===== src/rtl/ifra_slv_buf.sv =====
// ifra_slv_buf: ifra slave front end with a show-ahead receive FIFO.
//
// Words arrive from an ifra master over req/ack. Each transfer waits ack_dly
// extra cycles (sampled when the transfer starts) before a one-cycle ack pulse.
// The word is pushed into a DEPTH-entry FIFO on the ack cycle. The FIFO drains
// through a valid/ready stream port. While the FIFO is full, no new transfer
// starts, so ack is withheld as backpressure.
//
// Ports:
//   clk, rst_n        clock; synchronous active-low reset
//   req, din          master request and write data (din valid while req=1)
//   ack               registered one-cycle accept pulse
//   ack_dly           extra wait cycles before ack, latched at transfer start
//   m_valid, m_data   FIFO head (show-ahead); m_data reads 0 while empty
//   m_ready           downstream pop strobe (ignored while empty)
//   count, full, empty  registered FIFO occupancy flags
//
// Optional build macro IFRA_SLV_BUF_STATS_EN adds two ports:
//   rcv_cnt           wrapping count of accepted words
//   busy_cyc          saturating count of IDLE cycles with req=1 and full=1
module ifra_slv_buf #(
  parameter int DW    = 8,
  parameter int DEPTH = 16,
  parameter int DLY_W = 4
) (
  input  logic                       clk,
  input  logic                       rst_n,
  input  logic                       req,
  input  logic [DW-1:0]              din,
  output logic                       ack,
  input  logic [DLY_W-1:0]           ack_dly,
  output logic                       m_valid,
  output logic [DW-1:0]              m_data,
  input  logic                       m_ready,
  output logic [$clog2(DEPTH+1)-1:0] count,
  output logic                       full,
  output logic                       empty
`ifdef IFRA_SLV_BUF_STATS_EN
  ,
  output logic [31:0]                rcv_cnt,
  output logic [31:0]                busy_cyc
`endif
);

  localparam int AW = $clog2(DEPTH);
  localparam int CW = $clog2(DEPTH+1);

  typedef enum logic [1:0] {IDLE, WAIT, ACK} state_t;

  state_t           state;
  logic [DLY_W-1:0] dcnt;

  // Handshake FSM. ack is registered and is high exactly while in ACK.
  always_ff @(posedge clk) begin
    if (!rst_n) begin
      state <= IDLE;
      dcnt  <= '0;
      ack   <= 1'b0;
    end else begin
      ack <= 1'b0;
      case (state)
        IDLE: begin
          // Only one transfer is in flight, so a free slot here is still
          // free when the push happens.
          if (req && !full) begin
            if (ack_dly == '0) begin
              state <= ACK;
              ack   <= 1'b1;
            end else begin
              dcnt  <= ack_dly;
              state <= WAIT;
            end
          end
        end
        WAIT: begin
          // A dropped req abandons the transfer, even on the last wait cycle.
          if (!req) begin
            state <= IDLE;
            dcnt  <= '0;
          end else if (dcnt == DLY_W'(1)) begin
            state <= ACK;
            ack   <= 1'b1;
            dcnt  <= '0;
          end else begin
            dcnt <= dcnt - DLY_W'(1);
          end
        end
        ACK:     state <= IDLE;
        default: state <= IDLE;
      endcase
    end
  end

  // FIFO
  logic [DW-1:0] mem [DEPTH];
  logic [AW-1:0] wr_ptr, rd_ptr;
  logic          push, pop;
  logic [CW-1:0] cnt_nxt;

  assign push    = ack;
  assign m_valid = !empty;
  assign pop     = m_valid && m_ready;
  assign m_data  = empty ? '0 : mem[rd_ptr];

  always_comb begin
    cnt_nxt = count + CW'(push) - CW'(pop);
  end

  // Storage has no reset; empty gates m_data, so stale entries are never seen.
  always_ff @(posedge clk) begin
    if (rst_n && push) mem[wr_ptr] <= din;
  end

  // DEPTH is a power of two, so the pointers wrap by natural overflow.
  always_ff @(posedge clk) begin
    if (!rst_n) begin
      wr_ptr <= '0;
      rd_ptr <= '0;
      count  <= '0;
      full   <= 1'b0;
      empty  <= 1'b1;
    end else begin
      if (push) wr_ptr <= wr_ptr + AW'(1);
      if (pop)  rd_ptr <= rd_ptr + AW'(1);
      count <= cnt_nxt;
      full  <= (cnt_nxt == CW'(DEPTH));
      empty <= (cnt_nxt == '0);
    end
  end

`ifdef IFRA_SLV_BUF_STATS_EN
  always_ff @(posedge clk) begin
    if (!rst_n) begin
      rcv_cnt  <= '0;
      busy_cyc <= '0;
    end else begin
      if (state == ACK) rcv_cnt <= rcv_cnt + 32'd1;
      if (state == IDLE && req && full && busy_cyc != '1)
        busy_cyc <= busy_cyc + 32'd1;
    end
  end
`endif

endmodule


===== config.mk =====
export PLATFORM = ihp-sg13g2
export DESIGN_NAME = ifra_slv_buf
export DESIGN_NICKNAME = d
export VERILOG_FILES = /design/src/rtl/ifra_slv_buf.sv
export SDC_FILE = /design/constraint.sdc
export NUM_CORES = 1
export LEC_CHECK = 0
export ABC_CLOCK_PERIOD_IN_PS = 2900
export BUFFER_PORTS_ARGS = -buffer_cell sg13g2_buf_4
export CAP_MARGIN = 5
export CORE_MARGIN = 20
export CORE_UTILIZATION = 65
export CTS_CLUSTER_DIAMETER = 200
export DETAILED_ROUTE_END_ITERATION = 8
export PLACE_DENSITY = 0.87
export SKIP_CTS_REPAIR_TIMING = 1
export SLEW_MARGIN = 20
export SYNTH_ARGS = -nofsm -noshare
export SYNTH_HDL_FRONTEND = slang
export SYNTH_SLANG_ARGS = --single-unit

===== constraint.sdc =====
create_clock -name clk -period 2.9 [get_ports clk]
set_input_delay 0.145 -clock clk [delete_from_list [all_inputs] [get_ports clk]]
set_output_delay 0.145 -clock clk [all_outputs]
set_load 0.02 [all_outputs]

======== Word-level counts from Yosys, hierarchy flattened ========
Memories as Yosys holds them, arrays and structs flattened. A register that Yosys moved wholly into a read port is not among the register bits.
Cells that the tools add are included.
storage, ports and cells
  register bits after elaboration ......... 22
  latch bits .............................. 0
  memories ................................ 1
  input bits .............................. 16
  bits in writable memories ............... 128
  output and inout port bits .............. 17
  ROM bits ................................ 0
memories
  name  depth  bits a word  read ports  clocked after Yosys merged registers in  write ports  RTL line  source
  mem   16     8            1           1                                        1            95        logic [DW-1:0] mem [DEPTH];
cells by class
  div/mod/pow operators ................... 0
  equal/unequal tests ..................... 6
  multipliers ............................. 0
  multiplexer cells ....................... 20
  shift operators ......................... 0
  $lt $le $gt $ge ......................... 0
  reductions and logical operators ........ 11
  add/subtract/negate cells ............... 5
  bitwise logic cells ..................... 0
operators by type and width
  cell                                                                   number
  4-bit two-way mux                                                      6
  4-bit by 1-bit adder with 4-bit output, second input constant          2
  2-bit two-way mux                                                      4
  8-bit two-way mux                                                      1
  4-bit one-hot mux with 2 select lines                                  1
  1-bit two-way mux                                                      6
  5-bit by 1-bit adder with 5-bit output                                 1
  5-bit equality test, second input constant                             1
  5-bit logical NOT                                                      1
  5-bit by 1-bit subtractor with 5-bit output                            1
  4-bit by 1-bit equality test with 1-bit output, second input constant  1
  4-bit logical NOT                                                      1
  2-bit inequality test, second input constant                           2
  2-bit one-hot mux with 2 select lines                                  1
  4-bit by 1-bit subtractor with 4-bit output, second input constant     1
  1-bit logical AND                                                      3
  3-bit inequality test, second input constant                           1
  3-bit AND reduction                                                    1
  2-bit by 1-bit equality test with 1-bit output, second input constant  1
  1-bit logical NOT                                                      2
  2-bit logical NOT                                                      1
  1-bit one-hot mux with 2 select lines                                  1
  2-bit AND reduction                                                    1
  2-bit nonzero test                                                     1

======== Longest topological paths before layout ========
Gate-level depths: netlist of the first run.
  depth in word-level cells ............... 4
  mapped depth ............................ 7

======== Worst setup path before layout of the first run ========
Ideal clock, no wire load.
  path kind ............................... register to output
  start point ............................. register empty
  end point ............................... output m_data[0]
  slack ................................... 1.789 ns
  arrival time ............................ 0.966 ns
  cell stages (with the launch flop) ...... 7
  data required time ...................... 2.755 ns
  cell sequence ........................... dfrbpq_1 -> buf_8 -> inv_1 -> nand2_1 -> nor3_1 -> a21oi_1 -> o21ai_1
on the way
  word-level cells in the longest chain between the ends .. 1
ends and longest elaborated chain
  what                    RTL line  source
  from (decl)             37        output logic empty
  from (signal assigned)  127       empty <= (cnt_nxt == '0);
  8-bit two-way mux       103       assign m_data = empty ? '0 : mem[rd_ptr];
  to (decl)               33        output logic [DW-1:0] m_data,
No other way between the ends.

==> results of run 1 <==
synthesized netlist by cell type:
| cell | instances | area (µm²) |
|---|---|---|
| inv_2 | 2 | 14.52 |
| nand4_1 | 4 | 43.55 |
| nor2_2 | 2 | 21.77 |
| a21oi_1 | 11 | 99.79 |
| buf_4 | 6 | 87.09 |
| buf_2 | 14 | 127.0 |
| nand2_2 | 1 | 10.89 |
| a22oi_1 | 11 | 119.3 |
| buf_8 | 10 | 235.9 |
| or2_1 | 1 | 9.072 |
| nor2b_2 | 2 | 25.40 |
| nand2_1 | 12 | 87.09 |
| nor2b_1 | 4 | 36.29 |
| and3_1 | 1 | 12.70 |
| mux2_2 | 1 | 19.96 |
| o21ai_1 | 11 | 99.79 |
| a21o_1 | 1 | 12.70 |
| xor2_1 | 8 | 116.1 |
| mux4_1 | 27 | 1029 |
| tiehi | 1 | 7.258 |
| a221oi_1 | 1 | 14.52 |
| or3_1 | 1 | 12.70 |
| and4_1 | 1 | 14.52 |
| nor4_2 | 1 | 21.77 |
| or4_1 | 1 | 14.52 |
| mux2_1 | 144 | 2613 |
| nor3_1 | 20 | 181.4 |
| and2_1 | 5 | 45.36 |
| nor2_1 | 35 | 254.0 |
| nor4_1 | 3 | 32.66 |
| xnor2_1 | 5 | 72.58 |
| nand3b_1 | 2 | 25.40 |
| nand2b_1 | 8 | 72.58 |
| nor3_2 | 3 | 48.99 |
| buf_1 | 24 | 174.2 |
| dfrbpq_1 | 154 | 7544 |
| nand3_1 | 4 | 36.29 |
| nand2b_2 | 2 | 29.03 |
| inv_1 | 3 | 16.33 |
layout make-up:
type	instances	area [µm²]	share of cell area, %
Inverter	5	30.84	0.1892
Clock inverter	6	32.66	0.2003
Multi-Input combinational cell	333	5233	32.10
Sequential cell	154	7544	46.28
Tie cell	154	1118	6.856
Clock buffer	49	1504	9.226
Timing Repair Buffer	75	840.1	5.153
worst max path at each step:
stage,cells after the start,endpoint,start
3_5_place_dp,7,mem[0][1],ack
2_1_floorplan,6,m_data[0],empty
4_1_cts,8,m_data[3],flop
3_3_place_gp,7,mem[0][2],ack
6_report,8,m_data[3],flop
5_1_grt,8,m_data[7],flop
registers in the layout, indices dropped and copies added, names as in the netlist, named ones only:
signal / count
dcnt: 4
full: 1
mem: 128
count: 5
wr_ptr: 4
rd_ptr: 4
state: 2
empty: 1
ack: 1
logic make-up after synthesis:
group           after synthesis  share of synthesized area [%]
compound gates               35                          2.576
flops                       154                          56.14
mux                         172                          27.25
xor+xnor                     13                          1.404
simple gates                113                          7.709
buf+inv                      59                          4.874
other cells                   1                        0.05400
metal layers:
layer,up-vias,GRT usage (%),routed length [µm]
Metal1,2417,-,-
Metal2,2272,25.77,13160
Metal3,142,13.87,9706
Metal4,0,0.4300,991
Metal5,-,0,0
layout by cell type (no fill, tap or decap), types with 9 or more instances in the layout:
cell type	netlist	layout
tiehi	1	154
buf_4	6	32
nor2_1	35	35
a21oi_1	11	11
a22oi_1	11	11
buf_8	10	33
dfrbpq_1	154	154
nand2_1	12	12
inv_1	3	9
buf_16	0	16
o21ai_1	11	11
mux2_1	144	144
mux4_1	27	27
buf_1	24	36
nor3_1	20	20
per-stage QoR:
stage | power [mW] | hold WS, ns | utilization, %
finish | 5.898 | 0.01722 | 81.22
floorplan | 3.399 | 0.2165 | -
CTS | 5.899 | -0.05887 | 80.65
detailed placement | 3.543 | 0.3094 | 72.99
global placement | 3.523 | 0.3079 | 72.99
global route | 6.048 | 0.01274 | 81.22
power by group through the flow:
stage	clock, mW	combinational (mW)	sequential [mW]
after detailed placement	0	0.426	3.12
after floorplan	0	0.308	3.09
after CTS	2.37	0.430	3.10
after global routing	2.46	0.476	3.11
after global placement	0	0.414	3.11
final	2.36	0.440	3.10
critical path, cell delays in order (launching register included):
cell      delay (ns)
dfrbpq_1        0.34
buf_1           0.27
buf_1           0.32
mux2_1          0.18
nor2_1          0.04
nor3_1          0.15
a21oi_1         0.07
o21ai_1         0.12
buf_4           0.13
==> qor.yml, run 1 <==
cts_buffer_depth: 3
place.gp.congestion: 0.5191
finalInstanceArea_um2: 16300
path_class: "reg2out"
cts_root_buf: "buf_8"
cp-end-kind: "output pin"
violations: "fanout limit"
synth_cell_types: 39
syn2layout_area_growth_pct: 21.30
cts_sinks: 154
skew_ns: 0.009974
drtIter0Drc: 263
dp_hpwl_um: 16390
crit_path_max_fanout: 8
p_sw_share_pct: 17.22
yosysWarnings: 1
grtUsageTotal_pct: 9.645
dr_total_vias: 4831
drc_errors: 0
status: "finished, violations left"
pwr-share-seq_pct: 52.5
place_area_um2: 14650
row_count: 37
hold_end: "dcnt[3]"
slew_violations: 0
min-delay-path-class: "in2reg"
combPwrFrac_pct: 7.5
antenna_cells: 0
min_from: "ack_dly[3]"
rrSetupSlack_ns: 1.11
netlist_instances: 547
netlist_area_um2: 13440
crit_arrival_ns: 1.99
clk_pin_slew_worst_paths_ns: 0.03
ff2ff_path_depth: 7
tightest_slew_ns: 0.8245
grt_overflow: 0
finalSetupTns_ns: 0
r2r_start: "ack"
insertion_delay_ns: 0.37
wl_per_cell_um: 30.74
io_buffers: 32
dp.cells: 714
grt_pass1_vias: 5027
critPathLaunchType: "flop"
finalWorstSetupSlack_ns: 0.7629
die_area_um2: 33780
vias_per_cell: 6.226
layout-drive-gt1-share_pct: 12.24
slew_headroom_pct: 67.12
cts.htree.levels: 5
ir_drop_v: 0.003498
cts_tree: "done"
setup_viol: 0
drv_fanout: 1
power_frac_clock_pct: 40.0
critPathRequiredTime_ns: 2.76
period_needed_ns: 2.137
p_leak_nw: 366.7
power_density_nw_per_um2: 361.8
grt_max_degree: 17
p_switching_mw: 1.016
holdPathStages: 3
antenna_found_initial: 0
finalNetCount: 788
maxCapViolCount: 0
ys_ff_latch: 154
core_um2: 20070
hold_viol: 0
wl_um: 23860
fin_crit_sh_pct: 73.69
yosysSeqAreaShare_pct: 56.14
layoutNonFillerInstCount: 776
floorplan.initialDensity_pct: 66.95
avgSynthCellArea_um2: 24.57
die_w_um: 183.8
rsz0062_at_grt: "false"
dpl_worst_slack_ns: 1.105
reg2reg_to: "mem[0][1]"
num-fill-cells: 672
antenna_left: 0
tap_cells: 0
power_report.internal_total_mw: 4.882
drtPass1Iterations: 4
grt_pass1_wl_um: 36390
boundaryPins: 33
die_h_um: 183.8
cts_inserted_buffers: 49
fmax_mhz: 467.9
(Power assumes the default switching activity.)
==> inputs of run 2 (changes only) <==
ABC_AREA = 1   (was default)
ABC_CLOCK_PERIOD_IN_PS = 2200   (was 2900)
CORE_UTILIZATION = 61   (was 65)
PLACE_DENSITY = 0.82   (was 0.87)
clock period = 2.2 ns   (was 2.9 ns; I/O delays follow)
==> qor.yml, run 2 <==
crit_path_max_fanout: 8  # unchanged
busiest_layer: "Metal2"
cp-end-kind: "output pin"
drv_fanout: 1  # unchanged
die_area_um2: 36360  # +7.6%
synthTopCellsByArea: "dfrbpq_1, o21ai_1, nand2_1, nand3_1, nand2b_1"
finalInstanceArea_um2: 17180  # +5.4%
metal3_length_um: 11350  # +17%
ys_ff_latch: 154  # unchanged
min-delay-path-class: "in2reg"
wl_um: 26510  # +11%
row_count: 39  # +5.4%
period_needed_ns: 1.859
grt_max_degree: 17  # unchanged
skew_ns: 0.005627  # -0.004346 ns
grt_pass1_vias: 6448  # +28%
layout-drive-gt1-share_pct: 10.53  # -1.7 points
drc_errors: 0  # unchanged
antenna_found_initial: 0  # unchanged
boundaryPins: 33  # unchanged
largest_register: "mem"
tightest_slew_ns: 0.3423  # -0.4822 ns
yosysMostFrequentCell: "dfrbpq_1"
fin_crit_sh_pct: 84.48
top_regs: "mem x128, count x5"
drtIter0Drc: 443  # +68%
netlist_area_um2: 13850  # +3.1%
cts_inserted_buffers: 49  # unchanged
finalNetCount: 1171  # +49%
cts_root_buf: "buf_8"
p_sw_share_pct: 18.49  # +1.3 points
cts_sinks: 154  # unchanged
die_w_um: 190.7  # +3.8%
synth_top_area_share_pct: 54.47  # -1.7 points
grt_use_metal2_pct: 24.91  # -0.87 points
io_buffers: 32  # unchanged
mostFrequentLayoutCells: "dfrbpq_1, tiehi, o21ai_1, nand2_1, nand3_1"
die_h_um: 190.7  # +3.8%
netlist_instances: 875  # +60%
drtPass1Iterations: 4  # unchanged
rsz0062_at_grt: "false"
combPwrFrac_pct: 8.7  # +1.2 points
path_class: "reg2out"
critPathLaunchType: "flop"
insertion_delay_ns: 0.37  # about the same
tap_cells: 0  # unchanged
dp.cells: 1095  # +53%
clk_pin_slew_worst_paths_ns: 0.03  # about the same
gr-usage-metal3_pct: 15.16  # +1.3 points
synth_ff_type: "dfrbpq_1"
slew_violations: 0  # unchanged
violations: "fanout limit"
p_switching_mw: 1.454  # +43%
maxCapViolCount: 0  # unchanged
ir_drop_v: 0.008558  # +140%
hold_viol: 0  # unchanged
cts_buffer_depth: 3  # unchanged
wl_metal2_um: 14120  # +7.3%
dp_hpwl_um: 19740  # +20%
critPathRequiredTime_ns: 2.09  # -0.67 ns
wl_metal4_um: 1020  # +2.9%
power_report.internal_total_mw: 6.410  # +31%
place.gp.congestion: 0.4869  # -6.2%
pwr-share-seq_pct: 51.5  # -1.0 points
cts.htree.levels: 5  # unchanged
post-route-util_pct: 77.59  # -3.6 points
grtUsageTotal_pct: 9.778  # +0.13 points
fmax_mhz: 538.1
yosysSeqAreaShare_pct: 54.47  # -1.7 points
slew_headroom_pct: 86.35  # +19 points
power_density_nw_per_um2: 457.6  # +26%
dpl_worst_slack_ns: 0.7337  # -0.3715 ns
crit_arrival_ns: 1.75  # -0.24 ns
yosysWarnings: 1  # unchanged
use_metal4_pct: 0.1726  # -0.26 points
status: "finished, violations left"
power_frac_clock_pct: 39.8  # -0.2 points
wl_per_cell_um: 22.87  # -26%
antenna_left: 0  # unchanged
p_leak_nw: 428.9  # +17%
vias_per_cell: 5.694  # -8.5%
avgSynthCellArea_um2: 15.83  # -36%
setup_viol: 0  # unchanged
finalSetupTns_ns: 0  # unchanged
syn2layout_area_growth_pct: 24.06
synth_top_area_cell: "dfrbpq_1"
antenna_cells: 0  # unchanged
finalWorstSetupSlack_ns: 0.3415  # -0.4214 ns
core_um2: 22150  # +10%
largest_register_ffs: 128  # unchanged
synth_cell_types: 28  # -28%
cts_tree: "done"
grt_overflow: 0  # unchanged
ys_top_cells_by_count: "dfrbpq_1, nand2_1, o21ai_1, nand3_1, nand2b_1"
place_area_um2: 15500  # +5.8%
floorplan.initialDensity_pct: 62.54  # -4.4 points
dr_total_vias: 6599  # +37%
layoutNonFillerInstCount: 1159  # +49%
grt_pass1_wl_um: 41030  # +13%
run 2: critical path: stages, from the launching register on:
cell,delay (ns)
dfrbpq_1,0.25
inv_2,0.13
buf_1,0.15
buf_1,0.12
buf_1,0.14
a21oi_1,0.09
o21ai_1,0.06
nand3_1,0.05
nand3_1,0.08
a21oi_1,0.15
buf_4,0.16
run 2: per-stage QoR:
step / total power [mW] / hold WS, ns
after floorplan: 4.515 / 0.2563
after global placement: 4.713 / 0.2716
after detailed placement: 4.733 / 0.2793
after CTS: 7.847 / -0.07958
after global routing: 8.071 / 0.02364
final: 7.864 / 0.03753
run 2: final timing paths:
path                    end       from  cells past startpoint  slack (ns)
setup reg to reg  mem[6][4]        ack                      6        0.85
hold reg to reg   rd_ptr[3]  rd_ptr[3]                      1        0.28
hold / removal    mem[9][5]     din[5]                      3        0.04
setup / recovery  m_data[2]       flop                     10        0.34
run 2: final cells by class:
cell class	count	area [µm²]
clock buffers	49	1504
clock inverters	6	32.66
fillers	915	4964
inverters	49	299.4
multi-input cells	620	5450
flip-flops and latches	154	7544
tie cells	154	1118
repair buffers	127	1236
run 2: kinds of logic (layout without fill, tap and decap cells):
family | Yosys count | count (layout) | synth area share [%]
XOR/XNOR | 4 | 4 | 0.4192
flip-flops | 154 | 154 | 54.47
other | 1 | 154 | 0.05240
AND/OR/NAND/NOR | 429 | 429 | 26.59
AO/OA/AOI/OAI | 187 | 187 | 12.34
buffers and inverters | 100 | 231 | 6.131
run 2: per-layer routing:
layer / vias to the layer above / part of all wire (%)
Metal5: - / 0.068
Metal4: 4 / 3.8
Metal3: 173 / 43
Metal2: 2990 / 53
Metal1: 3432 / -
run 2: power groups by stage:
stage | sequential [mW] | combinational [mW] | clock [mW]
3_3_place_gp | 4.07 | 0.640 | 0
3_5_place_dp | 4.08 | 0.656 | 0
5_1_grt | 4.06 | 0.754 | 3.26
6_report | 4.05 | 0.687 | 3.13
4_1_cts | 4.05 | 0.663 | 3.14
2_1_floorplan | 4.07 | 0.445 | 0
==> inputs of run 3 (changes only) <==
ABC_CLOCK_PERIOD_IN_PS = 1860   (was 2200)
clock period = 1.86 ns   (was 2.2 ns; I/O delays follow)
==> qor.yml, run 3 (same netlist as run 2, synthesis figures left out) <==
floorplan.initialDensity_pct: 62.54  # unchanged
drv_fanout: 1  # unchanged
p_total_mw: 9.299  # +18%
top_regs: "mem x128, count x5"
tightest_slew_ns: 0.4102  # +0.06786 ns
wl_metal2_um: 14210  # +0.65%
metal3_length_um: 11420  # +0.60%
maxCapViolCount: 0  # unchanged
antenna_found_initial: 0  # unchanged
cp-end-kind: "output pin"
grt_overflow: 0  # unchanged
status: "finished, violations left"
crit_family: "buffers and inverters"
die_w_um: 190.7  # unchanged
cts_root_buf: "buf_8"
min-delay-path-class: "in2reg"
ff2ff_path_depth: 6  # unchanged
cts_sinks: 154  # unchanged
layout-drive-gt1-share_pct: 11.11  # +0.58 points
row_count: 39  # unchanged
tap_cells: 0  # unchanged
wl_per_cell_um: 23.36  # +2.1%
p_switching_mw: 1.713  # +18%
crit_arrival_ns: 1.64  # -0.11 ns
p_sw_share_pct: 18.42  # -0.066 points
hold_end: "mem[5][4]"
hold_viol: 0  # unchanged
drc_errors: 0  # unchanged
drtPass1Iterations: 4  # unchanged
core_um2: 22150  # unchanged
fin_crit_sh_pct: 93.15
cp.depth: 9  # -1
setup_viol: 0  # unchanged
mostFrequentLayoutCells: "tiehi, dfrbpq_1, o21ai_1, nand2_1, nand3_1"
clk_pin_slew_worst_paths_ns: 0.03  # about the same
drtIter0Drc: 432  # -2.5%
cpMaxStageDelayCell: "dfrbpq_2"
rrSetupSlack_ns: 0.51  # -0.34 ns
io_buffers: 32  # unchanged
pwr-share-seq_pct: 51.5  # about the same
final_common_cell: "tiehi"
crit_path_max_fanout: 8  # unchanged
fmax_mhz: 577.1
dp_hpwl_um: 19890  # +0.74%
max_stage_delay_ns: 0.24  # about the same
power_frac_clock_pct: 39.8  # about the same
ir_drop_v: 0.01202  # +41%
path_class: "reg2out"
period_needed_ns: 1.733
cts_buffer_depth: 3  # unchanged
holdPathStages: 3  # unchanged
min_from: "din[4]"
p_leak_nw: 421.6  # -1.7%
critPathRequiredTime_ns: 1.77  # -0.32 ns
cts_inserted_buffers: 49  # unchanged
crit_buf_inv: 4  # -1
grt_max_degree: 17  # unchanged
num-fill-cells: 939  # +2.6%
antenna_cells: 0  # unchanged
die_area_um2: 36360  # unchanged
power_report.internal_total_mw: 7.586  # +18%
slew_headroom_pct: 83.64  # -2.7 points
finalSetupTns_ns: 0  # unchanged
wl_um: 27120  # +2.3%
grt_pass1_vias: 6520  # +1.1%
syn2layout_area_growth_pct: 24.35
critPathLaunchType: "flop"
finalNetCount: 1173  # +0.17%
insertion_delay_ns: 0.37  # about the same
grt_pass1_wl_um: 42210  # +2.9%
dr_total_vias: 6636  # +0.56%
combPwrFrac_pct: 8.7  # about the same
reg2reg_to: "mem[14][6]"
wl_metal4_um: 1412  # +38%
antenna_left: 0  # unchanged
rsz0062_at_grt: "false"
place.gp.congestion: 0.4851  # -0.37%
cts_tree: "done"
boundaryPins: 33  # unchanged
die_h_um: 190.7  # unchanged
skew_ns: 0.006879  # +0.001251 ns
slew_violations: 0  # unchanged
post-route-util_pct: 77.77  # +0.18 points
largest_register_ffs: 128  # unchanged
cp_common_cell: "nand3_1"
r2r_start: "ack"
power_density_nw_per_um2: 539.9  # +18%
grtUsageTotal_pct: 10.10  # +0.32 points
cts.htree.levels: 5  # unchanged
vias_per_cell: 5.716  # +0.39%
largest_register: "mem"
violations: "fanout limit"
path_cells: "inv_2 -> buf_1 -> buf_1 -> nand2b_1 -> nand3_1 -> nand3_1 -> nand3_1 -> a21oi_2 -> buf_4"
run 3: final cells by class:
class	count	area, µm²	share of cell area [%]
Inverter	49	301.2	1.749
Timing Repair Buffer	129	1265	7.342
Tie cell	154	1118	6.489
Multi-Input combinational cell	620	5456	31.68
Sequential cell	154	7548	43.82
Clock inverter	6	32.66	0.1896
Clock buffer	49	1504	8.733
run 3: how the worst max path moves through the flow:
stage | end | slack (ns)
3_5_place_dp | m_data[6] | 0.41
4_1_cts | m_data[6] | 0.009
3_3_place_gp | m_data[5] | 0.46
2_1_floorplan | full | 0.75
6_report | m_data[6] | 0.13
5_1_grt | m_data[3] | 0.0007
run 3: metrics by stage:
stage	area, µm²	setup WS [ns]	std cells	hold WS (ns)
4_1_cts	17040	0.008522	1151	-0.1088
3_5_place_dp	15510	0.4083	1096	0.2790
3_3_place_gp	15510	0.4633	1096	0.2724
5_1_grt	17220	0.0007419	1161	0.02797
2_1_floorplan	14960	0.7474	1028	0.2415
6_report	17220	0.1273	1161	0.02376
run 3: layer usage:
layer | vias to the layer above | share of wire [%] | GRT usage [%]
Metal2 | 2976 | 52 | 25.78
Metal4 | 10 | 5.2 | 0.1480
Metal3 | 214 | 42 | 15.65
Metal5 | - | 0.27 | 0
Metal1 | 3436 | - | -
run 3: worst min-delay path, stage by stage:
cell,delay [ns]
buf_4,0.06
inv_1,0.11
o21ai_1,0.09
run 3: power by group through the flow:
stage               clock, mW  combinational (mW)  sequential [mW]
floorplan                   0               0.526             4.81
global placement            0               0.764             4.82
detailed placement          0               0.778             4.83
CTS                      3.72               0.782             4.79
global route             3.88               0.906             4.80
finish                   3.70               0.813             4.79
